The PDK used here is ASAP7 with modified .lib files: the timing, capacitance and power values were changed, while the .lef, .gds and wire RC files are unchanged. All results below are for the modified .lib, and differ from what the original PDK gives.

File: src/rtl/logs_out_stage.sv
// Output conditioning for the sonifier PWM: windowed density measurement, slewed
// volume scaling and first-order sigma-delta re-modulation, with a mute state.
module logs_out_stage #(
  parameter int DEC_LOG2  = 5,
  parameter int VOL_BITS  = 4,
  parameter int FADE_LOG2 = 14
) (
  input  logic                clk,
  input  logic                rst_n,
  input  logic                snd_in,
  input  logic                enable,
  input  logic [VOL_BITS-1:0] vol_target,
  output logic                snd_out,
  output logic [DEC_LOG2:0]   level,
  output logic                fading,
  output logic                muted
);

  localparam int SD_W = DEC_LOG2 + VOL_BITS;
  localparam logic [DEC_LOG2-1:0]  WC_ONE  = 1;
  localparam logic [DEC_LOG2-1:0]  WC_LAST = '1;
  localparam logic [FADE_LOG2-1:0] FT_ONE  = 1;
  localparam logic [VOL_BITS-1:0]  VOL_ONE = 1;

  typedef enum logic [1:0] {IDLE, SLEW, STEADY} state_t;

  state_t              state, state_nxt;
  logic [DEC_LOG2-1:0] wcnt;
  logic [DEC_LOG2:0]   acc;
  logic [DEC_LOG2:0]   snd_ext;
  logic [VOL_BITS-1:0] goal;
  logic [VOL_BITS-1:0] cur_vol;
  logic [FADE_LOG2-1:0] ft;
  logic [SD_W-1:0]     sd;
  logic [SD_W:0]       prod;
  logic [SD_W:0]       sd_sum;

  function automatic logic [VOL_BITS-1:0] step_toward(input logic [VOL_BITS-1:0] v,
                                                      input logic [VOL_BITS-1:0] g);
    if (v < g) return v + VOL_ONE;
    if (v > g) return v - VOL_ONE;
    return v;
  endfunction

  assign goal    = enable ? vol_target : '0;
  assign snd_ext = {{DEC_LOG2{1'b0}}, snd_in};

  // Density: count ones over each 2^DEC_LOG2-cycle window, publish at the window end
  always_ff @(posedge clk or negedge rst_n) begin
    if (!rst_n) begin
      wcnt  <= '0;
      acc   <= '0;
      level <= '0;
    end else begin
      wcnt <= wcnt + WC_ONE;
      if (wcnt == WC_LAST) begin
        level <= acc + snd_ext;
        acc   <= '0;
      end else begin
        acc <= acc + snd_ext;
      end
    end
  end

  always_ff @(posedge clk or negedge rst_n) begin
    if (!rst_n) state <= IDLE;
    else        state <= state_nxt;
  end

  always_comb begin
    state_nxt = state;
    case (state)
      IDLE:    if (goal != '0) state_nxt = SLEW;
      SLEW:    if (cur_vol == goal) state_nxt = (goal == '0) ? IDLE : STEADY;
      STEADY:  if (goal != cur_vol) state_nxt = SLEW;
      default: state_nxt = IDLE;
    endcase
  end

  always_comb begin
    fading = (state == SLEW);
    muted  = (state == IDLE);
  end

  // Volume slew: a goal change mid-slew only redirects the next step, it keeps ft running
  always_ff @(posedge clk or negedge rst_n) begin
    if (!rst_n) begin
      ft      <= '0;
      cur_vol <= '0;
    end else if (state != SLEW && state_nxt == SLEW) begin
      ft <= '0;
    end else if (state == SLEW) begin
      ft <= ft + FT_ONE;
      if (ft == '1) cur_vol <= step_toward(cur_vol, goal);
    end
  end

  // Modulator: carry out of the phase accumulator is the output bit
  assign prod   = {{VOL_BITS{1'b0}}, level} * {{(DEC_LOG2 + 1){1'b0}}, cur_vol};
  assign sd_sum = {1'b0, sd} + prod;

  always_ff @(posedge clk or negedge rst_n) begin
    if (!rst_n) begin
      sd      <= '0;
      snd_out <= 1'b0;
    end else if (state == IDLE || state_nxt == IDLE) begin
      sd      <= '0;
      snd_out <= 1'b0;
    end else begin
      sd      <= sd_sum[SD_W-1:0];
      snd_out <= sd_sum[SD_W];
    end
  end

endmodule

File: config.mk
export PLATFORM = asap7
export DESIGN_NAME = logs_out_stage
export DESIGN_NICKNAME = d
export VERILOG_FILES = /design/src/rtl/logs_out_stage.sv
export SDC_FILE = /design/constraint.sdc
export NUM_CORES = 1
export LEC_CHECK = 0
export ABC_AREA = 1
export BC_NLDM_LIB_FILES = /design/modified/asap7sc7p5t_AO_RVT_FF_nldm_211120.lib /design/modified/asap7sc7p5t_INVBUF_RVT_FF_nldm_220122.lib /design/modified/asap7sc7p5t_OA_RVT_FF_nldm_211120.lib /design/modified/asap7sc7p5t_SIMPLE_RVT_FF_nldm_211120.lib /design/modified/asap7sc7p5t_SEQ_RVT_FF_nldm_220123.lib
export BUFFER_PORTS_ARGS = -buffer_cell BUFx2_ASAP7_75t_R
export CORE_MARGIN = 3
export CORE_UTILIZATION = 23
export CORNER = BC
export CTS_CLUSTER_SIZE = 40
export DETAILED_ROUTE_END_ITERATION = 7
export PLACE_DENSITY = 0.46
export SETUP_SLACK_MARGIN = 20.0
export SKIP_CTS_REPAIR_TIMING = 1
export SYNTH_ARGS = -nofsm -noshare
export SYNTH_HDL_FRONTEND = slang
export SYNTH_SLANG_ARGS = --single-unit
File: constraint.sdc
# times in ps, capacitances in fF
create_clock -name clk -period 774 [get_ports clk]
set_input_delay 154.8 -clock clk [delete_from_list [all_inputs] [get_ports clk]]
set_output_delay 154.8 -clock clk [all_outputs]
set_load 0.5 [all_outputs]
File: asap7_excerpts/config.mk
# Some lines of asap7/config.mk
# The design's config.mk overrides what is set with ?=.
export DONT_USE_CELLS          = *x1p*_ASAP7* *xp*_ASAP7*
export DONT_USE_CELLS          += SDF* ICG*
export PLACE_DENSITY ?= 0.60
export MIN_ROUTING_LAYER       ?= M2
export MIN_CLK_ROUTING_LAYER   ?= M4
export MAX_ROUTING_LAYER       ?= M7
File: asap7_excerpts/tech.lef
# Some lines of asap7/lef/asap7_tech_1x_201209.lef
LAYER M1
  TYPE ROUTING ;
  DIRECTION VERTICAL ;
  PITCH 0.036 ;
  WIDTH 0.018 ;
END M1
LAYER M2
  TYPE ROUTING ;
  DIRECTION HORIZONTAL ;
  WIDTH 0.018 ;
  PITCH 0.045 0.036 ;
END M2
LAYER M3
  TYPE ROUTING ;
  DIRECTION VERTICAL ;
  PITCH 0.036 ;
  WIDTH 0.018 ;
END M3
LAYER M4
  TYPE ROUTING ;
  DIRECTION HORIZONTAL ;
  PITCH 0.048 ;
  WIDTH 0.024 ;
END M4
LAYER M5
  TYPE ROUTING ;
  DIRECTION VERTICAL ;
  PITCH 0.048 ;
  WIDTH 0.024 ;
END M5
LAYER M6
  TYPE ROUTING ;
  DIRECTION HORIZONTAL ;
  PITCH 0.064 ;
  WIDTH 0.032 ;
END M6
LAYER M7
  TYPE ROUTING ;
  DIRECTION VERTICAL ;
  PITCH 0.064 ;
  WIDTH 0.032 ;
  TYPE ROUTING ;
  DIRECTION VERTICAL ;
END M7
# Some lines of asap7/lef/asap7sc7p5t_28_R_1x_220121a.lef
SITE asap7sc7p5t
  CLASS CORE ;
  SIZE 0.054 BY 0.270 ;
END asap7sc7p5t
File: asap7_excerpts/setRC.tcl
# Some lines of asap7/setRC.tcl
# Resistance in kohm and capacitance in fF, per um of wire. Final timing uses extracted values instead.
set_layer_rc -layer M2 -resistance 4.62311E-02 -capacitance 1.84542E-01
set_layer_rc -layer M3 -resistance 3.63251E-02 -capacitance 1.53955E-01
set_layer_rc -layer M4 -resistance 2.03083E-02 -capacitance 1.89434E-01
set_layer_rc -layer M5 -resistance 1.93005E-02 -capacitance 1.71593E-01
set_layer_rc -layer M6 -resistance 1.18619E-02 -capacitance 1.76146E-01
set_layer_rc -layer M7 -resistance 1.25311E-02 -capacitance 1.47030E-01
set_wire_rc -signal -resistance 3.23151E-02 -capacitance 1.73323E-01
set_wire_rc -clock -resistance 5.13971E-02 -capacitance 1.44549E-01
File: asap7_excerpts/modified/cells.lib
/* modified .lib: these are not the original PDK's values */
/* Excerpt of the modified library that the flow read. It holds, for a selection of cell families,
   the type with the most instances after synthesis (run 1). It also covers part of the worst setup
   path after layout (run 1). Some of that path's arcs have their delay table, with only the index
   points near the path's slews and loads. Where several tables fit an arc's edges, the slowest sets
   its delay; tables that set no delay on this path are left out. The other tables are samples, cut
   to their first index points. Units and nominal conditions, the same in each file, are given once.
   Everything else is left out. */
/* /design/modified/asap7sc7p5t_AO_RVT_FF_nldm_211120.lib (modified) */
library (asap7sc7p5t_AO_RVT_FF_nldm_211120) {
  delay_model : table_lookup;
  capacitive_load_unit (1,ff);
  leakage_power_unit : "1pW";
  time_unit : "1ps";
  voltage_unit : "1V";
  nom_voltage : 0.77;
  lu_table_template (delay_template_7x7_x1) {
    variable_1 : input_net_transition;
    variable_2 : total_output_net_capacitance;
  }
  cell (AOI21x1_ASAP7_75t_R) {
    area : 0.11664;
    leakage_power () {
      value : 159.161;
    }
    pin (Y) {
      direction : output;
      function : "(!A1 * !B) + (!A2 * !B)";
      max_capacitance : 23.04;
      timing () {
        related_pin : "A1";
        timing_sense : negative_unate;
        timing_type : combinational;
        cell_rise (delay_template_7x7_x1) {
          index_1 ("5, 10");
          index_2 ("0.36, 0.72, 1.44");
          values ( \
            "4.35674, 5.11319, 6.55449", \
            "5.0431, 5.88403, 7.3503" \
          );
        }
      }
    }
    pin (A1) {
      direction : input;
      capacitance : 1.40096;
    }
    pin (A2) {
      direction : input;
      capacitance : 1.23144;
    }
    pin (B) {
      direction : input;
      capacitance : 1.40303;
    }
  }
}
/* /design/modified/asap7sc7p5t_INVBUF_RVT_FF_nldm_220122.lib (modified) */
library (asap7sc7p5t_INVBUF_RVT_FF_nldm_211120) {
  lu_table_template (delay_template_7x7_x1) {
    variable_1 : input_net_transition;
    variable_2 : total_output_net_capacitance;
  }
  cell (BUFx2_ASAP7_75t_R) {
    area : 0.0729;
    leakage_power () {
      value : 124.379;
    }
    pin (Y) {
      direction : output;
      function : "A";
      max_capacitance : 92.16;
      timing () {
        related_pin : "A";
        timing_sense : positive_unate;
        timing_type : combinational;
        cell_rise (delay_template_7x7_x1) {
          index_1 ("5, 10");
          index_2 ("1.44, 2.88");
          values ( \
            "10.3947, 12.2681", \
            "11.6438, 13.5123" \
          );
        }
      }
    }
    pin (A) {
      direction : input;
      capacitance : 0.55396;
    }
  }
  cell (INVx1_ASAP7_75t_R) {
    area : 0.04374;
    leakage_power () {
      value : 61.6446;
    }
    pin (Y) {
      direction : output;
      function : "!A";
      max_capacitance : 46.08;
      timing () {
        related_pin : "A";
        timing_sense : negative_unate;
        timing_type : combinational;
        cell_rise (delay_template_7x7_x1) {
          index_1 ("10, 20, 40");
          index_2 ("1.44, 2.88");
          values ( \
            "7.632, 10.9517", \
            "10.0525, 13.9846", \
            "13.386, 18.6534" \
          );
        }
      }
    }
    pin (A) {
      direction : input;
      capacitance : 0.717902;
    }
  }
}
/* /design/modified/asap7sc7p5t_OA_RVT_FF_nldm_211120.lib (modified) */
library (asap7sc7p5t_OA_RVT_FF_nldm_211120) {
  lu_table_template (delay_template_7x7_x1) {
    variable_1 : input_net_transition;
    variable_2 : total_output_net_capacitance;
  }
  cell (OA21x2_ASAP7_75t_R) {
    area : 0.10206;
    leakage_power () {
      value : 303.086;
    }
    pin (Y) {
      direction : output;
      function : "(A1 * B) + (A2 * B)";
      max_capacitance : 92.16;
      timing () {
        related_pin : "A1";
        timing_sense : positive_unate;
        timing_type : combinational;
        cell_fall (delay_template_7x7_x1) {
          index_1 ("10, 20");
          index_2 ("1.44, 2.88, 5.76");
          values ( \
            "18.4167, 20.9468, 25.1497", \
            "20.6598, 23.1821, 27.3543" \
          );
        }
      }
    }
    pin (A1) {
      direction : input;
      capacitance : 0.890434;
    }
    pin (A2) {
      direction : input;
      capacitance : 0.933826;
    }
    pin (B) {
      direction : input;
      capacitance : 0.916302;
    }
  }
}
/* /design/modified/asap7sc7p5t_SIMPLE_RVT_FF_nldm_211120.lib (modified) */
library (asap7sc7p5t_SIMPLE_RVT_FF_nldm_250407) {
  lu_table_template (delay_template_7x7) {
    variable_1 : input_net_transition;
    variable_2 : total_output_net_capacitance;
  }
  power_lut_template (power_template_7x7) {
    variable_1 : input_transition_time;
    variable_2 : total_output_net_capacitance;
  }
  cell (AND3x1_ASAP7_75t_R) {
    area : 0.08748;
    cell_leakage_power : 84.4718;
    leakage_power () {
      value : 84.4718;
    }
    pin (Y) {
      direction : output;
      function : "(A * B * C)";
      max_capacitance : 46.08;
      timing () {
        related_pin : "A";
        timing_sense : positive_unate;
        timing_type : combinational;
        cell_rise (delay_template_7x7) {
          index_1 ("5, 10, 20");
          index_2 ("0.72, 1.44, 2.88");
          values ( \
            "20.2033, 23.4869, 29.0938", \
            "21.814, 25.0793, 30.6775", \
            "25.0067, 28.2891, 33.905" \
          );
        }
      }
    }
    pin (A) {
      direction : input;
      capacitance : 0.685988;
    }
    pin (B) {
      direction : input;
      capacitance : 0.643069;
    }
    pin (C) {
      direction : input;
      capacitance : 0.677688;
    }
  }
  cell (FAx1_ASAP7_75t_R) {
    area : 0.20412;
    cell_leakage_power : 266.137;
    leakage_power () {
      value : 266.137;
    }
    pin (CON) {
      direction : output;
      function : "(!A * !B) + (!A * !CI) + (!B * !CI)";
      max_capacitance : 46.08;
      timing () {
        related_pin : "CI";
        timing_sense : negative_unate;
        timing_type : combinational;
        when : "(!A * B)";
        cell_rise (delay_template_7x7) {
          index_1 ("80, 160");
          index_2 ("0.72, 1.44");
          values ( \
            "33.7295, 40.7391", \
            "44.6698, 53.6061" \
          );
        }
      }
    }
    pin (SN) {
      direction : output;
      function : "(A * B * !CI) + (A * !B * CI) + (!A * B * CI) + (!A * !B * !CI)";
      max_capacitance : 46.08;
    }
    pin (A) {
      direction : input;
      capacitance : 2.24761;
    }
    pin (B) {
      direction : input;
      capacitance : 2.46618;
    }
    pin (CI) {
      direction : input;
      capacitance : 1.81642;
    }
  }
  cell (NAND2x1_ASAP7_75t_R) {
    area : 0.08748;
    cell_leakage_power : 210.306;
    leakage_power () {
      value : 210.306;
    }
    pin (Y) {
      direction : output;
      function : "(!A) + (!B)";
      max_capacitance : 46.08;
      timing () {
        related_pin : "A";
        timing_sense : negative_unate;
        timing_type : combinational;
        cell_rise (delay_template_7x7) {
          index_1 ("5, 10");
          index_2 ("0.72, 1.44");
          values ( \
            "7.98759, 10.0499", \
            "9.6758, 11.7504" \
          );
        }
      }
    }
    pin (A) {
      direction : input;
      capacitance : 1.57531;
    }
    pin (B) {
      direction : input;
      capacitance : 1.5776;
    }
  }
  cell (NOR2x1_ASAP7_75t_R) {
    area : 0.08748;
    cell_leakage_power : 96.3331;
    leakage_power () {
      value : 96.3331;
    }
    pin (Y) {
      direction : output;
      function : "(!A * !B)";
      max_capacitance : 46.08;
      internal_power () {
        related_pin : "B";
        rise_power (power_template_7x7) {
          index_1 ("5, 10");
          index_2 ("0.72, 1.44, 2.88");
          values ( \
            "0.845027, 0.864555, 0.880262", \
            "0.823314, 0.839509, 0.860852" \
          );
        }
      }
    }
    pin (A) {
      direction : input;
      capacitance : 1.10033;
    }
    pin (B) {
      direction : input;
      capacitance : 1.11523;
    }
  }
  cell (NOR2x2_ASAP7_75t_R) {
    area : 0.1458;
    pin (Y) {
      direction : output;
      function : "(!A * !B)";
      max_capacitance : 92.16;
      timing () {
        related_pin : "B";
        timing_sense : negative_unate;
        timing_type : combinational;
        cell_rise (delay_template_7x7) {
          index_1 ("5, 10");
          index_2 ("1.44, 2.88");
          values ( \
            "6.39467, 8.47299", \
            "7.85437, 10.0585" \
          );
        }
      }
    }
    pin (A) {
      direction : input;
      capacitance : 2.12939;
    }
    pin (B) {
      direction : input;
      capacitance : 2.24885;
    }
  }
  cell (OR4x1_ASAP7_75t_R) {
    area : 0.10206;
    cell_leakage_power : 195.993;
    leakage_power () {
      value : 195.993;
    }
    pin (Y) {
      direction : output;
      function : "(A) + (B) + (C) + (D)";
      max_capacitance : 46.08;
      timing () {
        related_pin : "A";
        timing_sense : positive_unate;
        timing_type : combinational;
        cell_rise (delay_template_7x7) {
          index_1 ("5, 10");
          index_2 ("0.72, 1.44, 2.88");
          values ( \
            "8.9615, 10.8118, 14.2819", \
            "10.2419, 12.0945, 15.5747" \
          );
        }
      }
    }
    pin (A) {
      direction : input;
      capacitance : 0.65693;
    }
    pin (B) {
      direction : input;
      capacitance : 0.613645;
    }
    pin (C) {
      direction : input;
      capacitance : 0.612334;
    }
    pin (D) {
      direction : input;
      capacitance : 0.630443;
    }
  }
  cell (TIEHIx1_ASAP7_75t_R) {
    area : 0.04374;
    cell_leakage_power : 1.21943;
    leakage_power () {
      value : 1.21943;
    }
    pin (H) {
      direction : output;
      function : "1";
    }
  }
  cell (XOR2x2_ASAP7_75t_R) {
    area : 0.16038;
    cell_leakage_power : 228.694;
    leakage_power () {
      value : 228.694;
    }
    pin (Y) {
      direction : output;
      function : "(A * !B) + (!A * B)";
      max_capacitance : 92.16;
      timing () {
        related_pin : "B";
        timing_sense : non_unate;
        timing_type : combinational;
        cell_rise (delay_template_7x7) {
          index_1 ("10, 20, 40, 80");
          index_2 ("1.44, 2.88");
          values ( \
            "22.0911, 24.3755", \
            "24.6665, 26.9489", \
            "28.5196, 30.7917", \
            "34.1363, 36.4115" \
          );
        }
      }
      internal_power () {
        related_pin : "B";
        rise_power (power_template_7x7) {
          index_1 ("5, 10");
          index_2 ("1.44, 2.88, 5.76");
          values ( \
            "1.35208, 1.3662, 1.3895", \
            "1.33928, 1.35625, 1.37469" \
          );
        }
      }
    }
    pin (A) {
      direction : input;
      capacitance : 0.985868;
    }
    pin (B) {
      direction : input;
      capacitance : 1.07092;
    }
  }
}
/* /design/modified/asap7sc7p5t_SEQ_RVT_FF_nldm_220123.lib (modified) */
library (asap7sc7p5t_SEQ_RVT_FF_nldm_220123) {
  lu_table_template (delay_template_7x7) {
    variable_1 : input_net_transition;
    variable_2 : total_output_net_capacitance;
  }
  power_lut_template (passive_power_template_7x1) {
    variable_1 : input_transition_time;
  }
  cell (DFFASRHQNx1_ASAP7_75t_R) {
    area : 0.37908;
    leakage_power () {
      value : 287.913;
    }
    pin (QN) {
      direction : output;
      function : "IQN";
      max_capacitance : 46.08;
      timing () {
        related_pin : "CLK";
        timing_sense : non_unate;
        timing_type : rising_edge;
        cell_rise (delay_template_7x7) {
          index_1 ("10, 20");
          index_2 ("5.76, 11.52, 23.04, 46.08");
          values ( \
            "39.6815, 51.0665, 72.2616, 114.154", \
            "41.5519, 52.9326, 74.1281, 116.03" \
          );
        }
      }
    }
    pin (CLK) {
      direction : input;
      capacitance : 0.503152;
      internal_power () {
        when : "(!D * !RESETN * !SETN * !QN)";
        rise_power (passive_power_template_7x1) {
          index_1 ("5, 10, 20");
          values ( \
            "0.32112, 0.316474, 0.311973" \
          );
        }
      }
    }
    pin (D) {
      direction : input;
      capacitance : 0.623429;
    }
    pin (RESETN) {
      direction : input;
      capacitance : 0.802909;
    }
    pin (SETN) {
      direction : input;
      capacitance : 1.16446;
    }
    ff (IQN,IQNN) {
      clear : "!SETN";
      clocked_on : "CLK";
      next_state : "!D";
      preset : "!RESETN";
    }
  }
}
The following results are with the modified .lib, not the original.
======== Use of the excerpt's cells after synthesis (run 1) ========
cells by type
  cell                           number  total area (µm²)
  INVx1                          71      3.106
  NOR2x1                         49      4.287
  DFFASRHQNx1                    47      17.817
  XOR2x2                         29      4.651
  NAND2x1                        21      1.837
  AOI21x1                        18      2.100
  FAx1                           14      2.858
  AND3x1                         14      1.225
  NOR2x2                         13      1.895
  OA21x2                         11      1.123
  OR4x1                          10      1.021
  BUFx2                          10      0.729
  TIEHIx1                        1       0.044
  types not in the excerpt (25)  76      8.456
  total                          384     51.147

======== Worst setup path after layout (run 1), arc by arc ========
Loads are pin plus wire capacitance. Wire resistance can move a delay away from a plain table lookup.
start of the path
  path type ............................... reg2reg
  launch clock arrival .................... 34.9 ps
arcs
  cell         timing arc  edge in and out  input wire delay (ps)  input slew (ps)  load capacitance (fF)  arc delay (ps)  arrival at the output (ps)
  DFFASRHQNx1  CLK -> QN   rise -> rise     0.0                    16.7             13.76                  55.7            90.6
  NOR2x1       A -> Y      rise -> fall     1.1                    64.0             1.88                   22.8            114.4
  XOR2x2       B -> Y      fall -> rise     0.1                    25.9             1.59                   26.0            140.5
  XOR2x2       A -> Y      rise -> rise     0.1                    8.3              2.50                   22.9            163.5
  FAx1         B -> SN     rise -> fall     0.1                    10.7             0.79                   32.1            195.8
  INVx1        A -> Y      fall -> rise     0.1                    25.0             1.85                   12.1            207.9
  FAx1         CI -> SN    rise -> fall     0.1                    15.2             4.35                   83.9            291.8
  FAx1         CI -> CON   fall -> rise     0.2                    99.9             0.75                   36.8            328.9
  INVx1        A -> Y      rise -> fall     0.0                    50.3             2.20                   14.8            343.7
  OA21x2       A1 -> Y     fall -> fall     0.2                    19.5             2.19                   21.8            365.7
  NOR2x1       B -> Y      fall -> rise     0.2                    10.5             1.50                   10.1            376.1
  OA31x2       A2 -> Y     rise -> rise     0.1                    13.8             0.98                   21.4            397.6
  XOR2x2       A -> Y      rise -> fall     0.1                    8.6              2.31                   18.6            416.3
  NOR2x2       B -> Y      fall -> rise     0.2                    9.5              0.67                   6.5             423.0
at the end point
  arrival ................................. 423.0 ps
  data required time ...................... 801.3 ps
  slack ................................... 378.3 ps

The following results are with the modified .lib, not the original.
==> results.cfg, run 1 <==
[run_status]
status = finished, final reports clean

[placed_design]
gp_congestion = 0.510
dp.final_hpwl_um = 688
pre_cts_slack_ps = 377
port_buffers = 16

[synthesis]
synth-compound-area-share_pct = 14.4
synth_cell_types = 38
synth.avg_cell_area_sq_um = 0.133
synth_comb_area_leader = simple AND/OR/NAND/NOR gates
synth_warnings = 1
synth_area_leaders = DFFASRHQNx1 (35%), XOR2x2 (9.1%), NOR2x1 (8.4%), INVx1 (6.1%), FAx1 (5.6%)
synth-adder-area-share_pct = 6.10
synth-simple-area-share_pct = 24.2
netlist_instances = 384
synthesis.area_sq_um = 51.1
yosys_register_bits = 47
synth_xor_area_share_pct = 11.0
ys.flop_type = DFFASRHQNx1
synth_top_cell_by_area = DFFASRHQNx1
ys_seq_area_share_pct = 34.8
synth_top_area_share_pct = 34.8
synthTopCellsByCount = INVx1 (71), NOR2x1 (49), DFFASRHQNx1 (47)
yosysMostFrequentCell = INVx1
synthArstFlopShare_pct = 100

[finish]
nets = 461
drive_above_1_share_pct = 27.7
diodes = 0
finish.utilization_pct = 26.5
syn2layout_area_growth_pct = 12.0

[global_route]
grt_pass1_wl_um = 1470
grt_overflow = 0
grt_pass1_vias = 3025
grt_start_max_net_pins = 48
grt.total_usage_pct = 2.58

[worst_hold_path]
hold-path-endpoint = wcnt[0]
holdCritPathClass = reg -> reg
min_from = wcnt[0]
whs_path_depth = 0

[clocking]
tritoncts = done
cts_sinks = 47
cts_root_buffer = BUFx4
clockBufferDepth = 2
cts-buffers-inserted = 5
htree_num_levels = 2
clk_pin_slew_ps = 17
worstSkewPairLatency_ps = 35

[timing]
fin_crit_sh_pct = 51.1
rsz0062_at_grt = false
max_freq_mhz = 2530
setup-tns-final_ps = 0
setup_viol = 0
slew_viol_final = 0
tightest_slew_ps = 150
final_hold_viol_count = 0
layout_setup_ws_ps = 378
final.setup_skew_ps = 2.28
slew_headroom_pct = 53.1
min_period_ps = 396

[detailed_routing]
wl_per_cell_um = 1.64
dr_total_vias = 3094
drtIter0Drc = 50
via_per_inst = 5.65
postRouteAntennaNets = 0
drc = 0
wl_um = 896
dr.pass1.iters = 4

[worst_setup_path]
crit_family = adder cells
r2r_slack_ps = 378
r2r-end = sd[8]
worstPathArrival_ps = 423
worstSetupPathType = reg -> reg
end_kind = flop
cp-startpoint = cur_vol[2]
crit_cells = 13
max_stage_delay_ps = 84
worst_path_max_delay_cell = FAx1
critPathBufInv = 2
reg2reg_from = cur_vol[2]
cp.required_ps = 801
crit_fanout = 12
start_kind = flop
rr_worst_depth = 13
worstPathCellList = NOR2x1 > XOR2x2 > XOR2x2 > FAx1 > INVx1 > FAx1 > FAx1 > INVx1 > OA21x2 > NOR2x1 > OA31x2 > XOR2x2 > NOR2x2

[die]
initial_core_util_pct = 23.6
die_h_um = 20.9
dieWidth_um = 20.9
core_sq_um = 217
dieArea_sq_um = 437
rows = 54
pin_count = 17

[job]
cap_violations = 0
[kinds of logic (layout without fill, tap and decap cells)]
| group | after synthesis | after routing |
|---|---|---|
| simple gates | 128 | 128 |
| xor+xnor | 35 | 35 |
| fa+ha+maj | 16 | 16 |
| flops | 47 | 47 |
| buf+inv | 91 | 101 |
| compound gates | 66 | 66 |
| other cells | 1 | 47 |
[how the worst max path moves through the flow]
stage	end	slack (ps)
after global routing	sd[8]	360
after global placement	sd[8]	380
after CTS	sd[8]	376
final	sd[8]	378
after floorplan	sd[8]	401
after detailed placement	sd[8]	377
[layout by cell type, fill, tap and decap left out, types with 11 or more instances in the layout]
master,instances
XOR2x2,29
NOR2x2,13
OA21x2,11
NOR2x1,49
NAND2x1,21
DFFASRHQNx1,47
AND2x2,11
AO21x1,14
FAx1,14
BUFx2,17
AOI21x1,18
AND3x1,14
TIEHIx1,47
INVx1,71
[flip-flops by register name, summed over array words and instances, names as in the netlist]
register  flops
wcnt          5
sd            9
snd_out       1
level         6
acc           6
ft           14
cur_vol       4
state         2
[metal layers]
layer  part of all wire [%]  GRT usage [%]  up-vias  wire length (um)
M4                      5.6           1.07       19                50
M7                        0              0        -                 0
M2                       43           5.70     1801               384
M3                       49           5.06       60               435
M6                        0              0        0                 0
M5                      2.8          0.690        0                25
M1                        -              -     1214                 -
[worst reg2reg max path: cells and delay by family, from the launching register on]
| family | cells | stage delay (ps) |
|---|---|---|
| buf+inv | 2 | 27 |
| flops | 1 | 56 |
| fa+ha+maj | 3 | 153 |
| xor+xnor | 3 | 68 |
| simple gates | 3 | 41 |
| compound gates | 2 | 44 |
[per-stage QoR]
step / instance area (sq um) / hold slack (ps) / std cells
6_report: 57.3 / 24.4 / 548
5_1_grt: 57.3 / 25.3 / 548
4_1_cts: 57.3 / 24.3 / 548
3_5_place_dp: 56.2 / 24.2 / 540
3_3_place_gp: 56.2 / 23.9 / 540
2_1_floorplan: 53.2 / 23.2 / 430
[cell type report]
class,instances,area [sq um]
Fill cell,986,159
Multi-Input combinational cell,245,28.5
Sequential cell,47,17.8
Inverter,77,3.51
Tap cell,108,3.15
Tie cell,47,2.06
Timing Repair Buffer,16,1.17
Clock buffer,7,1.02
Clock inverter,1,0.0583
Power of run 1 is left out: the tool's default activity adds up to more than one toggle a clock period on the data nets, which glitch-free logic cannot reach.
==> inputs of run 2 (changes only) <==
--- a/config.mk
+++ b/config.mk
@@ -5,7 +5,7 @@
 export SDC_FILE = /design/constraint.sdc
 export NUM_CORES = 1
 export LEC_CHECK = 0
-export ABC_AREA = 1
+export ABC_AREA = 0
 export BC_NLDM_LIB_FILES = /design/modified/asap7sc7p5t_AO_RVT_FF_nldm_211120.lib /design/modified/asap7sc7p5t_INVBUF_RVT_FF_nldm_220122.lib /design/modified/asap7sc7p5t_OA_RVT_FF_nldm_211120.lib /design/modified/asap7sc7p5t_SIMPLE_RVT_FF_nldm_211120.lib /design/modified/asap7sc7p5t_SEQ_RVT_FF_nldm_220123.lib
 export BUFFER_PORTS_ARGS = -buffer_cell BUFx2_ASAP7_75t_R
 export CORE_MARGIN = 3
@@ -13,7 +13,7 @@
 export CORNER = BC
 export CTS_CLUSTER_SIZE = 40
 export DETAILED_ROUTE_END_ITERATION = 7
-export PLACE_DENSITY = 0.46
+export PLACE_DENSITY = 0.47
 export SETUP_SLACK_MARGIN = 20.0
 export SKIP_CTS_REPAIR_TIMING = 1
 export SYNTH_ARGS = -nofsm -noshare
==> constraint.sdc (replaced) <==
# times in ps, capacitances in fF
create_clock -name clk -period 335 [get_ports clk]
set_input_delay 67 -clock clk [delete_from_list [all_inputs] [get_ports clk]]
set_output_delay 67 -clock clk [all_outputs]
set_load 0.5 [all_outputs]
The following results are with the modified .lib, not the original.
==> results.cfg, run 2 <==
[clocking]
clk_pin_slew_ps = 18
cts_root_buffer = BUFx4
cts-buffers-inserted = 5
clockBufferDepth = 2
htree_num_levels = 2
worstSkewPairLatency_ps = 37
tritoncts = done
cts_sinks = 47

[timing]
layout_setup_ws_ps = 5.48
max_freq_mhz = 3030
final.setup_skew_ps = 3.33
setup-tns-final_ps = 0
setup_viol = 0
min_period_ps = 330
slew_viol_final = 0
tightest_slew_ps = 135
fin_crit_sh_pct = 98.4
final_hold_viol_count = 0
slew_headroom_pct = 57.9
rsz0062_at_grt = true

[finish]
fillers = 1036
nets = 488
reg_top3 = ft: 14 flops, sd: 9 flops
layout_common_cells = DFFASRHQNx1 (47), TIEHIx1 (47), INVx1 (46), BUFx3 (39), NAND2x1 (23)
instances_no_fill = 577
drive_above_1_share_pct = 38.5
design_area_sq_um = 61.6
regMostFlops = ft
diodes = 0
largest_register_ffs = 14
syn2layout_area_growth_pct = 17.4

[placed_design]
dp.final_hpwl_um = 738
pre_cts_slack_ps = -35.2
place_inst = 550
port_buffers = 16
placedInstanceArea_sq_um = 58.5
gp_congestion = 0.499

[synthesis]
synth.avg_cell_area_sq_um = 0.136
synthesis.area_sq_um = 52.4
netlist_instances = 385
ys.flop_type = DFFASRHQNx1
ys_seq_area_share_pct = 34.0
synth_top_cell_by_area = DFFASRHQNx1
synthArstFlopShare_pct = 100
yosys_register_bits = 47
synth_top_area_share_pct = 34.0
synth_cell_types = 38
synthTopCellsByCount = DFFASRHQNx1 (47), INVx1 (47), NOR2x1 (28)
synth_area_leaders = DFFASRHQNx1 (34%), XNOR2x2 (6.4%), FAx1 (5.5%), NOR2x1 (4.7%), OA21x2 (4.3%)
synth_warnings = 1

[worst_setup_path]
worst_path_max_delay_cell = FAx1
max_stage_delay_ps = 51
crit_fanout = 4
crit_path_frequent_cell = FAx1
worstSetupPathType = reg -> reg
end_kind = flop
worstPathCellList = BUFx6f > NOR2x2 > XNOR2x2 > XNOR2x2 > FAx1 > FAx1 > BUFx3 > FAx1 > INVx1 > MAJx2 > MAJx2 > OAI21x1 > AND3x1 > OA21x2
start_kind = flop
cp-startpoint = level[1]
cp.required_ps = 362
reg2reg_from = level[1]
worstPathArrival_ps = 356

[run_status]
status = finished, final reports clean

[detailed_routing]
wl_per_cell_um = 1.66
drc = 0
wl_um = 959
postRouteAntennaNets = 0
wl_m3_um = 472
top_layer_used = M5
wl_m2_um = 393
wl_m4_um = 76
via_per_inst = 5.86
dr_total_vias = 3381
dr.pass1.iters = 4
drtIter0Drc = 114

[die]
core_sq_um = 224
initial_core_util_pct = 23.4
die_h_um = 21.1
dieArea_sq_um = 445
dieWidth_um = 21.1
pin_count = 17
rows = 55

[global_route]
grt_start_max_net_pins = 48
grt.total_usage_pct = 2.67
grt_overflow = 0
grt_pass1_wl_um = 1580
grt_pass1_vias = 3175

[job]
cap_violations = 0

[worst_hold_path]
min_from = wcnt[0]
holdCritPathClass = reg -> reg
run 2: cell types whose count changed in the layout (fill, tap and decap cells not counted), sizes merged, moves of 13 or more:
cell / change
AOI21: -13
OAI21: +17
XNOR2: +16
BUF: +42
OR3: +13
NOR2: -34
INV: -29
XOR2: -19
run 2: final timing paths:
check	end	slack, ps	cells after the start
max in group asynchronous	acc[0]	248	1
setup reg to reg	sd[8]	5	14
hold reg to reg	wcnt[0]	28	0
setup / recovery	sd[8]	5	14
hold / removal	wcnt[0]	28	0
min in group asynchronous	ft[9]	58	1
run 2: logic make-up after synthesis:
family                   count (synthesis)  share of synthesized area, %
buffers and inverters                   79                          9.23
other                                    1                        0.0834
XOR/XNOR                                32                          9.82
flip-flops                              47                          34.0
AND/OR/NAND/NOR                        122                          21.8
adder cells (fa/ha/maj)                 23                          7.70
AO/OA/AOI/OAI                           81                          17.4
run 2: critical path, delay by kind of cell, from the launching register on:
kind	cells	cell delay, ps
compound gates	2	25
xor+xnor	2	43
fa+ha+maj	5	143
buf+inv	3	39
flops	1	37
simple gates	2	31
run 2: area by class of cell:
cell class              instances  area (sq um)  share of cell area (%)
clock buffers                   5         0.510                   0.829
clock inverters                 3         0.467                   0.758
inverters                      47          2.07                    3.36
multi-input cells             258          30.2                    49.0
flip-flops and latches         47          17.8                    28.9
well taps                     110          3.21                    5.21
tie cells                      47          2.06                    3.34
repair buffers                 60          5.28                    8.57
run 2: through the flow:
| step | hold WS [ps] | util, % |
|---|---|---|
| 2_1_floorplan | 27.0 | - |
| 3_3_place_gp | 27.9 | 26.1 |
| 3_5_place_dp | 29.0 | 26.1 |
| 4_1_cts | 28.6 | 26.6 |
| 5_1_grt | 29.1 | 27.5 |
| 6_report | 28.4 | 27.5 |
run 2: metal layers:
layer | up-vias | global-route usage, %
M1 | 1332 | -
M2 | 1928 | 5.96
M3 | 108 | 5.12
M4 | 13 | 1.14
M5 | 0 | 0.760
M6 | 0 | 0
M7 | - | 0
Power of run 2 is left out for the same reason.
==> inputs of run 3 (changes only) <==
--- a/config.mk
+++ b/config.mk
@@ -7,12 +7,12 @@
 export LEC_CHECK = 0
 export ABC_AREA = 0
 export BC_NLDM_LIB_FILES = /design/modified/asap7sc7p5t_AO_RVT_FF_nldm_211120.lib /design/modified/asap7sc7p5t_INVBUF_RVT_FF_nldm_220122.lib /design/modified/asap7sc7p5t_OA_RVT_FF_nldm_211120.lib /design/modified/asap7sc7p5t_SIMPLE_RVT_FF_nldm_211120.lib /design/modified/asap7sc7p5t_SEQ_RVT_FF_nldm_220123.lib
-export BUFFER_PORTS_ARGS = -buffer_cell BUFx2_ASAP7_75t_R
 export CORE_MARGIN = 3
 export CORE_UTILIZATION = 23
 export CORNER = BC
 export CTS_CLUSTER_SIZE = 40
 export DETAILED_ROUTE_END_ITERATION = 7
+export DONT_BUFFER_PORTS = 1
 export PLACE_DENSITY = 0.47
 export SETUP_SLACK_MARGIN = 20.0
 export SKIP_CTS_REPAIR_TIMING = 1
The following results are with the modified .lib, not the original.
==> results.cfg, run 3 (synthesis gave the netlist of run 2 again) <==
[worst_setup_path]
worstPathArrival_ps = 356
max_stage_delay_ps = 35
crit_fanout = 2
cp-startpoint = cur_vol[2]
crit_path_frequent_cell = FAx1
crit_family = adder cells
end_kind = flop
cp.required_ps = 361
r2r_slack_ps = 5
worst_path_max_delay_cell = FAx1
rr_worst_depth = 15
reg2reg_from = cur_vol[2]
crit_cells = 15
start_kind = flop
critPathBufInv = 4
worstSetupPathType = reg -> reg
worstPathCellList = BUFx3 > NOR2x2 > XNOR2x2 > XNOR2x2 > FAx1 > INVx1 > FAx1 > BUFx3 > FAx1 > INVx1 > MAJx2 > MAJx2 > OAI21x1 > AND3x1 > OA21x2
r2r-end = sd[8]

[clocking]
clockBufferDepth = 2
worstSkewPairLatency_ps = 39
clk_pin_slew_ps = 26
tritoncts = done
cts-buffers-inserted = 5
cts_root_buffer = BUFx4
htree_num_levels = 2
cts_sinks = 47

[detailed_routing]
via_per_inst = 6.00
dr_total_vias = 3370
dr.pass1.iters = 4
wl_per_cell_um = 1.72
wl_um = 969
drc = 0
postRouteAntennaNets = 0
drtIter0Drc = 99

[timing]
min_period_ps = 330
setup_viol = 0
tightest_slew_ps = 122
rsz0062_at_grt = true
setup-tns-final_ps = 0
max_freq_mhz = 3030
slew_viol_final = 0
slew_headroom_pct = 62.0
final.setup_skew_ps = 6.04
final_hold_viol_count = 0
fin_crit_sh_pct = 98.6

[finish]
instances_no_fill = 562
drive_above_1_share_pct = 35.8
layout_common_cells = INVx1 (47), DFFASRHQNx1 (47), TIEHIx1 (47), BUFx3 (40), NAND2x1 (23)
diodes = 0
nets = 473
syn2layout_area_growth_pct = 15.5
reg_top3 = ft: 14 flops, sd: 9 flops
fillers = 1022
regMostFlops = ft
largest_register_ffs = 14
finish.utilization_pct = 27.1

[die]
die_h_um = 21.1
dieArea_sq_um = 445
dieWidth_um = 21.1
pin_count = 17
initial_core_util_pct = 23.4
core_sq_um = 224
rows = 55

[worst_hold_path]
holdCritPathClass = in -> async

[job]
cap_violations = 0

[placed_design]
gp_congestion = 0.518
port_buffers = 0
dp.final_hpwl_um = 738
place_inst = 533

[global_route]
grt_overflow = 0
grt_start_max_net_pins = 48
grt.total_usage_pct = 2.61
grt_pass1_wl_um = 1540
grt_pass1_vias = 3075

[run_status]
status = finished, final reports clean
[run 3: cell types whose count changed in the layout (fill, tap and decap cells not counted), sizes merged]
cell,change
INV,-1
BUF,-13
CKINVDC,-1
[run 3: worst register-to-register path, stage delays in order, from the launching register on]
cell and delay (ps):
DFFASRHQNx1 32, BUFx3 13, NOR2x2 8, XNOR2x2 19, XNOR2x2 23, FAx1 34, INVx1 15, FAx1 35
BUFx3 16, FAx1 21, INVx1 8, MAJx2 22, MAJx2 25, OAI21x1 9, AND3x1 25, OA21x2 17
[run 3: layer usage]
layer	GRT usage (%)	routed length (um)	vias to the layer above
M1	-	-	1303
M2	5.92	411	1973
M3	4.91	474	83
M4	1.14	64	11
M5	0.751	19	0
M6	0	0	0
M7	0	0	-
[run 3: metrics by stage]
stage               area (sq um)  hold slack, ps  setup slack [ps]
global route                60.6            14.9             -6.83
detailed placement          57.1            28.8             -32.7
CTS                         58.3            17.5             -34.2
global placement            57.1            28.0             -30.6
floorplan                   55.0            27.0             -40.7
finish                      60.6            14.9              4.75
[run 3: worst max-delay path by stage]
stage               endpoint  slack, ps
floorplan              sd[8]        -41
global placement       sd[8]        -31
detailed placement     sd[8]        -33
CTS                    sd[8]        -34
global route           sd[8]         -7
finish                 sd[8]          5
[run 3: layout make-up]
| type | count | area, sq um | area share (%) |
|---|---|---|---|
| multi-input combinational | 258 | 30.1 | 49.7 |
| inverter | 47 | 2.06 | 3.39 |
| clock buffer | 7 | 1.06 | 1.76 |
| clock inverter | 1 | 0.0875 | 0.144 |
| tie | 47 | 2.06 | 3.39 |
| sequential | 47 | 17.8 | 29.4 |
| tap | 110 | 3.21 | 5.30 |
| timing repair buffer | 45 | 4.20 | 6.93 |
Power of run 3 is left out for the same reason.
